File: config.mk
export PLATFORM = ihp-sg13g2
export DESIGN_NAME = updown_counter_param_flat
export DESIGN_NICKNAME = d
export VERILOG_FILES = /design/src/rtl/updown_counter_param_if.sv /design/src/rtl/updown_counter_param.sv /design/src/flat_wrapper.sv
export SDC_FILE = /design/constraint.sdc
export NUM_CORES = 1
export LEC_CHECK = 0
export ABC_CLOCK_PERIOD_IN_PS = 3600
export BUFFER_PORTS_ARGS = -buffer_cell sg13g2_buf_1
export CAP_MARGIN = 10
export CORE_ASPECT_RATIO = 0.7
export CORE_MARGIN = 20
export CORE_UTILIZATION = 30
export CTS_BUF_LIST = sg13g2_buf_4
export CTS_CLUSTER_DIAMETER = 200
export DETAILED_ROUTE_END_ITERATION = 10
export PLACE_DENSITY = 0.52
export SYNTH_ARGS = -nofsm -noshare
export SYNTH_HDL_FRONTEND = slang
export SYNTH_SLANG_ARGS = --single-unit
File: constraint.sdc
create_clock -name clk -period 3.6 [get_ports clk]
set_clock_uncertainty 0.15 [all_clocks]
set_input_delay 0.72 -clock clk [delete_from_list [all_inputs] [get_ports clk]]
set_output_delay 0.72 -clock clk [all_outputs]
set_load 0.05 [all_outputs]
File: src/rtl/updown_counter_param_if.sv
// Control and status bundle for updown_counter_param.
// The master side issues commands and the slave side (the counter) returns count and flags.
interface updown_counter_param_if #(
  parameter int WIDTH = 8
);
  logic             clr;
  logic             ld;
  logic             en;
  logic             mode;
  logic             sat;
  logic [WIDTH-1:0] step;
  logic [WIDTH-1:0] d_in;
  logic [WIDTH-1:0] count;
  logic             tc;
  logic             ovf;
  logic             udf;

  modport master (
    output clr, ld, en, mode, sat, step, d_in,
    input  count, tc, ovf, udf
  );

  modport slave (
    input  clr, ld, en, mode, sat, step, d_in,
    output count, tc, ovf, udf
  );
endinterface

File: src/rtl/updown_counter_param.sv
// Parametrised up/down counter with modulus MAX+1, programmable step, wrap/saturate
// boundary handling, and single-cycle overflow/underflow pulses.
module updown_counter_param #(
  parameter int WIDTH       = 8,
  parameter int MAX         = 255,
  parameter int SAT_DEFAULT = 0
) (
  input  logic                  clk,
  input  logic                  rst,
  updown_counter_param_if.slave bus
);
  localparam logic [WIDTH-1:0] MAX_V = WIDTH'(MAX);
  localparam logic [WIDTH:0]   MOD_V = (WIDTH+1)'(MAX + 1);

  if (MAX < 1 || MAX > (2**WIDTH) - 1 || (SAT_DEFAULT != 0 && SAT_DEFAULT != 1)) begin : g_bad_param
    $error("updown_counter_param: illegal MAX or SAT_DEFAULT");
  end

  logic [WIDTH-1:0] count_q, count_d;
  logic             ovf_q, ovf_d;
  logic             udf_q, udf_d;

  logic [WIDTH-1:0] s;
  logic [WIDTH:0]   sum_up;
  logic [WIDTH-1:0] wrap_up;
  logic [WIDTH-1:0] wrap_dn;

  always_comb begin
    s       = (bus.step > MAX_V) ? MAX_V : bus.step;
    // Sums kept one bit wider so count+s never truncates before the MAX compare.
    sum_up  = {1'b0, count_q} + {1'b0, s};
    wrap_up = WIDTH'(sum_up - MOD_V);
    wrap_dn = WIDTH'({1'b0, count_q} + MOD_V - {1'b0, s});

    count_d = count_q;
    ovf_d   = 1'b0;
    udf_d   = 1'b0;
    if (bus.clr) begin
      count_d = '0;
    end else if (bus.ld) begin
      count_d = (bus.d_in > MAX_V) ? MAX_V : bus.d_in;
    end else if (bus.en) begin
      if (bus.mode) begin
        if (sum_up > {1'b0, MAX_V}) begin
          ovf_d   = 1'b1;
          count_d = bus.sat ? MAX_V : wrap_up;
        end else begin
          count_d = sum_up[WIDTH-1:0];
        end
      end else begin
        if (s > count_q) begin
          udf_d   = 1'b1;
          count_d = bus.sat ? '0 : wrap_dn;
        end else begin
          count_d = count_q - s;
        end
      end
    end
  end

  always_ff @(posedge clk or posedge rst) begin
    if (rst) begin
      count_q <= '0;
      ovf_q   <= 1'b0;
      udf_q   <= 1'b0;
    end else begin
      count_q <= count_d;
      ovf_q   <= ovf_d;
      udf_q   <= udf_d;
    end
  end

  assign bus.count = count_q;
  assign bus.ovf   = ovf_q;
  assign bus.udf   = udf_q;
  assign bus.tc    = bus.mode ? (count_q == MAX_V) : (count_q == '0);
endmodule

File: src/flat_wrapper.sv
// flat-port wrapper written by rule: the top's interface ports become plain ports
module updown_counter_param_flat 
#(
  parameter int WIDTH       = 8,
  parameter int MAX         = 255,
  parameter int SAT_DEFAULT = 0
)
  (clk, rst, bus_clr, bus_ld, bus_en, bus_mode, bus_sat, bus_step, bus_d_in, bus_count, bus_tc, bus_ovf, bus_udf);
  updown_counter_param_if #(.WIDTH(WIDTH)) bus_i ();
  input  logic clk;
  input  logic rst;
  input wire logic [$bits(bus_i.clr)-1:0] bus_clr;
  input wire logic [$bits(bus_i.ld)-1:0] bus_ld;
  input wire logic [$bits(bus_i.en)-1:0] bus_en;
  input wire logic [$bits(bus_i.mode)-1:0] bus_mode;
  input wire logic [$bits(bus_i.sat)-1:0] bus_sat;
  input wire logic [$bits(bus_i.step)-1:0] bus_step;
  input wire logic [$bits(bus_i.d_in)-1:0] bus_d_in;
  output wire logic [$bits(bus_i.count)-1:0] bus_count;
  output wire logic [$bits(bus_i.tc)-1:0] bus_tc;
  output wire logic [$bits(bus_i.ovf)-1:0] bus_ovf;
  output wire logic [$bits(bus_i.udf)-1:0] bus_udf;
  assign bus_i.clr = bus_clr;
  assign bus_i.ld = bus_ld;
  assign bus_i.en = bus_en;
  assign bus_i.mode = bus_mode;
  assign bus_i.sat = bus_sat;
  assign bus_i.step = bus_step;
  assign bus_i.d_in = bus_d_in;
  assign bus_count = bus_i.count;
  assign bus_tc = bus_i.tc;
  assign bus_ovf = bus_i.ovf;
  assign bus_udf = bus_i.udf;
  updown_counter_param #(.WIDTH(WIDTH), .MAX(MAX), .SAT_DEFAULT(SAT_DEFAULT)) u_core (.clk(clk), .rst(rst), .bus(bus_i));
endmodule
==> results of run 1 <==
==> worst min path at each step <==
stage	start	end
finish	u_core.bus.count[2]	u_core.bus.count[2]
floorplan	u_core.bus.count[7]	u_core.bus.ovf
global route	u_core.bus.count[2]	u_core.bus.count[2]
detailed placement	u_core.bus.count[2]	u_core.bus.count[2]
CTS	u_core.bus.count[2]	u_core.bus.count[2]
global placement	u_core.bus.count[2]	u_core.bus.count[2]
==> cell type report <==
class | count | area (um2)
Inverter | 16 | 87.1
Timing Repair Buffer | 45 | 327
Fill cell | 565 | 5160
Multi-Input combinational cell | 195 | 1890
Clock buffer | 3 | 43.5
Sequential cell | 10 | 490
==> per-stage QoR <==
step | std cells | hold WS (ns) | power [W]
floorplan | 233 | 0.440 | 0.000285
global placement | 266 | 0.260 | 0.000323
detailed placement | 266 | 0.263 | 0.000322
global route | 269 | 0.291 | 0.000398
finish | 269 | 0.269 | 0.000378
CTS | 269 | 0.274 | 0.000378
==> placed cells by master (no fill, tap or decap), drive strengths merged, types with 10 or more instances in the layout <==
master,instances
a21oi,21
a221oi,10
buf,48
dfrbpq,10
inv,16
nand2,22
nand3,14
nor2,24
nor3,13
o21ai,24
==> logic make-up after synthesis <==
| family | synth area share (%) |
|---|---|
| AOI/OAI and AO/OA | 24.1 |
| and+or+nand+nor | 41.3 |
| xor gates and xnor gates | 6.65 |
| buffers and inverters | 9.22 |
| DFF | 18.7 |
==> synthesized netlist by cell type, types with 3 or more instances <==
cell type and instances:
a21oi_1 21, a221oi_1 10, a22oi_1 6, and2_1 5, and3_1 3, buf_1 6
buf_2 3, dfrbpq_1 10, inv_1 16, nand2_1 22, nand2b_1 8, nand3_1 14
nand4_1 8, nor2_1 24, nor2b_1 8, nor3_1 13, nor4_1 4, o21ai_1 24
or2_1 4, or3_1 3, or4_1 3, xnor2_1 8, xor2_1 4
==> registers in the layout (all words and copies together), names as in the netlist <==
signal and cells:
u_core.bus.count 8, u_core.bus.ovf 1, u_core.bus.udf 1
==> worst reg2reg max path, stage by stage, from the launching register on <==
cell,delay [ns]
dfrbpq_1,0.22
buf_1,0.18
nand2_1,0.08
a221oi_1,0.25
o21ai_1,0.30
o21ai_1,0.16
nand3_1,0.22
nand2_1,0.17
a21oi_1,0.06
a221oi_1,0.15
==> metal layers <==
metal | GRT usage (%) | wire, um | vias to the layer above
Metal5 | 0 | 0 | -
Metal4 | 0 | 131 | 0
Metal1 | - | - | 911
Metal3 | 10.0 | 3730 | 29
Metal2 | 11.2 | 3210 | 754
==> power breakdown <==
group	total, W	switching, W	internal, W
registers	0.000167	0.00000681	0.000160
logic	0.000154	0.000100	0.0000534
clock network	0.0000571	0.0000262	0.0000306
==> reports/summary.md, run 1 <==
* final instance area: 2830 um2
* detailed-router iteration count before antenna repair: 4
* number of synthesis warnings: 1
* largest cells by area after synthesis: dfrbpq_1 (19%), o21ai_1 (8.3%), a21oi_1 (7.3%), nor2_1 (6.7%), nand2_1 (6.1%)
* total standard cell area after synthesis: 2620 um2
* quantity of I/O buffers inserted on ports: 33
* initial DRC count: 96
* number of nets with antenna violations after routing: 0
* fraction of the core area covered by cells at the end of the flow: 35.4%
* core outline area: 8000 um2
* CTS tree: built
* pin count of the biggest net entering global routing: 9
* GP Congestion: 0.508
* number of setup buffers added after CTS: 0
* RSZ-0062 raised after global routing: false
* most area-hungry cell type in the Yosys netlist: dfrbpq_1
* nets: 294
* syn avg cell area: 11.2 um2
* sequential element share of the synthesized area: 18.7%
* post-DR vias/cell: 6.30
* cts bufs inserted: 3
* Max-Cap Viols: 0
* Tightest Pin Transition: 0.428 ns
* post-detailed-route wirelength per cell: 26.3 um
* initial core utilization: 32.7%
* predominant post-synthesis flop cell: dfrbpq_1
* worst-path fanout max: 8
* power density over cell area: 133 nW/um2
* syn nets: 256
* proportion of netlist area held by the largest area contributor: 18.7%
* status: finished clean
* total I/O pin count: 34
* DPL Wire Length: 5.92 mm
* number of tap cells added at floorplan: 0
* total number of H-tree levels: 1
* layout cell share with drive strength beyond 1: 1.49%
* via count of the first global-routing pass: 1,736
* launching instance or port of the critical path: bus_step[0]
* standard-cell row count: 19
* initial antenna violation count: 0
* type of the setup path with the least slack: in -> reg
* Skew-Pair Late Insertion Delay: 0.17 ns
* Ant. Diodes: 0
* RR Startpoint: u_core.bus.count[2]
* Die Width: 152 um
* Rel. slew slack: 82.9%
* buffers from clock root to sink, at most: 2
* max-fanout violation count: 0
* clock transition at the register clock pins on the worst setup and hold paths after CTS: 0.04 ns
* required arrival time at the worst endpoint: 3.49 ns
* Worst Setup Start Kind: input pin
* combined global-route utilization of all metal layers: 5.29%
* flop and latch count out of synthesis: 10
* setup tns final: 0 ns
* cell-by-cell trace of the critical path: buf_1 > nand3_1 > a221oi_1 > o21ai_1 > o21ai_1 > nand3_1 > nand2_1 > a21oi_1 > a221oi_1
* count of buffer and inverter cells on the critical path: 1
* DRC viols: 0
* endpoint type of the worst setup path: flip-flop
* slowest cell on the critical path: o21ai_1
* cells resized by post-CTS repair: 0
* category of cells accounting for the largest share of critical-path delay: compound AO/OA/AOI/OAI gates
* class of the most critical hold timing path: reg -> reg
* final wirelength: 7.07 mm
* vias after detailed routing: 1,694
* worst stage delay on the critical path: 0.30 ns
* final worst setup slack: 1.17 ns
* wire length of the first global-routing pass: 11.1 mm
* end of the critical path: u_core.bus.count[6]
* pre-CTS setup slack: 0.985 ns
* standby leakage power: 326 nW
* cts hold-fix bufs: 0
* ratio of final minimum period to clock period: 67.4%
* Final setup violation count: 0
* Max rail drop VDD: 0.00112 V
* length in cells of the worst reg-to-reg path: 9
* Hold Fails Final Rpt: 0
* area post-placement: 2790 um2
* R2R Path End: u_core.bus.count[6]
* sum of overflow across all layers after global routing: 0
* fin. max-slew vios: 0
* count of unique library cells instantiated by Yosys: 29
* post-synthesis instance total: 233
* overall die height: 118 um
* R2R Setup Slk: 1.53 ns
* CTS Root Cell: buf_4
* clock tree sinks: 10
* area added between synthesis and finish: 8.25%
* number of stages on the worst setup path: 9
* full die area: 17,900 um2
* hold path depth: 2
* data arrival time of the worst path: 2.31 ns
* maximum frequency from static timing analysis: 0.412 GHz
* final critical delay including setup and external delays: 2.43 ns
Power figures use the tool's default switching activity.
==> inputs of run 2 (changes only) <==
- ABC_CLOCK_PERIOD_IN_PS: 3600 -> 2400
- clock period: 3.6 -> 2.4 ns (I/O delays scaled with it)
==> reports/summary.md, run 2 (synthesized netlist as in run 1, its figures left out) <==
* Worst Setup Start Kind: input pin
* routed wl Metal4: 69 um
* number of tap cells added at floorplan: 0
* Max-Cap Viols: 0
* GP Congestion: 0.503
* Hold Fails Final Rpt: 0
* RSZ-0062 raised after global routing: false
* Rel. slew slack: 86.3%
* final worst setup slack: 0.239 ns
* post-detailed-route wirelength per cell: 27.0 um
* Tightest Pin Transition: 0.343 ns
* data arrival time of the worst path: 2.05 ns
* DRC viols: 0
* routed length on Metal2: 3.25 mm
* initial DRC count: 92
* count of buffer and inverter cells on the critical path: 1
* status: finished clean
* core outline area: 8000 um2
* DPL Wire Length: 6.08 mm
* number of nets with antenna violations after routing: 0
* category of cells accounting for the largest share of critical-path delay: compound AO/OA/AOI/OAI gates
* full die area: 17,900 um2
* most frequent cells in the layout: buf_1 (47), o21ai_1 (24), nor2_1 (24)
* pin count of the biggest net entering global routing: 9
* Ant. Diodes: 0
* overall power: 0.000571 W
* initial antenna violation count: 0
* total I/O pin count: 34
* final critical delay including setup and external delays: 2.16 ns
* clock transition at the register clock pins on the worst setup and hold paths after CTS: 0.04 ns
* standby leakage power: 323 nW
* CTS tree: built
* most frequent standard cell in the layout excluding fill and tap cells: buf_1
* Die Width: 152 um
* vias after detailed routing: 1,772
* number of flip-flops in the largest register: 8
* worst-path fanout max: 8
* standard-cell row count: 19
* class of the most critical hold timing path: reg -> reg
* total length of routed Metal3 wires: 3.92 mm
* Max rail drop VDD: 0.00191 V
* ratio of final minimum period to clock period: 90.1%
* cells resized by post-CTS repair: 0
* required arrival time at the worst endpoint: 2.29 ns
* CTS Root Cell: buf_4
* Skew-Pair Late Insertion Delay: 0.17 ns
* fin. max-slew vios: 0
* buffers from clock root to sink, at most: 2
* cell-by-cell trace of the critical path: buf_1 > nand3_1 > a221oi_1 > o21ai_1 > o21ai_1 > nand3_1 > nand2_1 > a21oi_1 > a221oi_1
* quantity of I/O buffers inserted on ports: 33
* layout cell share with drive strength beyond 1: 1.48%
* filler cell count: 571
* combined global-route utilization of all metal layers: 5.60%
* power density over cell area: 201 nW/um2
* number of setup buffers added after CTS: 0
* detailed-router iteration count before antenna repair: 4
* max-fanout violation count: 0
* setup tns final: 0 ns
* nets: 296
* overall die height: 118 um
* worst-case hold slack: 0.318 ns
* clock tree sinks: 10
* worst stage delay on the critical path: 0.27 ns
* slowest cell on the critical path: a221oi_1
* pre-CTS setup slack: 0.0391 ns
* initial core utilization: 32.7%
* fraction of the core area covered by cells at the end of the flow: 35.6%
* final wirelength: 7.33 mm
* cts bufs inserted: 3
* via count of the first global-routing pass: 1,837
* type of the setup path with the least slack: in -> reg
* total number of H-tree levels: 1
* maximum frequency from static timing analysis: 0.463 GHz
* post-DR vias/cell: 6.54
* sum of overflow across all layers after global routing: 0
* endpoint type of the worst setup path: flip-flop
* wire length of the first global-routing pass: 11.6 mm
* Final setup violation count: 0
* cts hold-fix bufs: 0
* area added between synthesis and finish: 8.80%
-- run 2: changes by cell type in the layout (fill, tap and decap cells not counted), sizes merged --
| cell | previous run | this run |
|---|---|---|
| buf | 48 | 50 |
-- run 2: worst paths after layout --
path | startpoint | end | slack, ns | cells after the start
max in group asynchronous | rst | u_core.bus.count[1] | 1.37 | 3
worst min-delay path | u_core.bus.count[1] | u_core.bus.count[1] | 0.32 | 2
worst max-delay path | bus_step[0] | u_core.bus.count[6] | 0.24 | 9
min in group asynchronous | rst | u_core.bus.count[5] | 0.40 | 2
worst min register to register | u_core.bus.count[1] | u_core.bus.count[1] | 0.32 | 2
worst max register to register | u_core.bus.count[0] | u_core.bus.count[6] | 0.39 | 8
-- run 2: final cells by class --
cell class / instances / area, um2 / share of cell area (%)
inverter: 16 / 87.1 / 3.06
sequential: 10 / 490 / 17.2
multi-input combinational: 195 / 1890 / 66.2
timing repair buffer: 47 / 341 / 12.0
clock buffer: 3 / 43.5 / 1.53
-- run 2: worst reg2reg max path: stages, from the launching register on --
cell and delay [ns]:
dfrbpq_1 0.28, nand3_1 0.15, a221oi_1 0.27, o21ai_1 0.26, o21ai_1 0.14, nand3_1 0.24, nand2_1 0.19, a21oi_1 0.06
a221oi_1 0.14
-- run 2: routing by layer --
metal | global-route usage [%] | part of all wire, %
Metal2 | 11.1 | 44
Metal3 | 11.1 | 54
Metal4 | 0.0260 | 0.94
Metal5 | 0.117 | 1.1
-- run 2: through the flow --
| step | instances | area, um2 |
|---|---|---|
| 3_5_place_dp | 268 | 2810 |
| 4_1_cts | 271 | 2850 |
| 3_3_place_gp | 268 | 2810 |
| 5_1_grt | 271 | 2850 |
| 6_report | 271 | 2850 |
| 2_1_floorplan | 233 | 2620 |
-- run 2: power by group --
part | switching [W] | total (W) | internal (W)
Clock | 0.0000398 | 0.0000860 | 0.0000459
Sequential | 0.0000157 | 0.000255 | 0.000240
Combinational | 0.000149 | 0.000230 | 0.0000806
Total | 0.000205 | 0.000571 | 0.000366
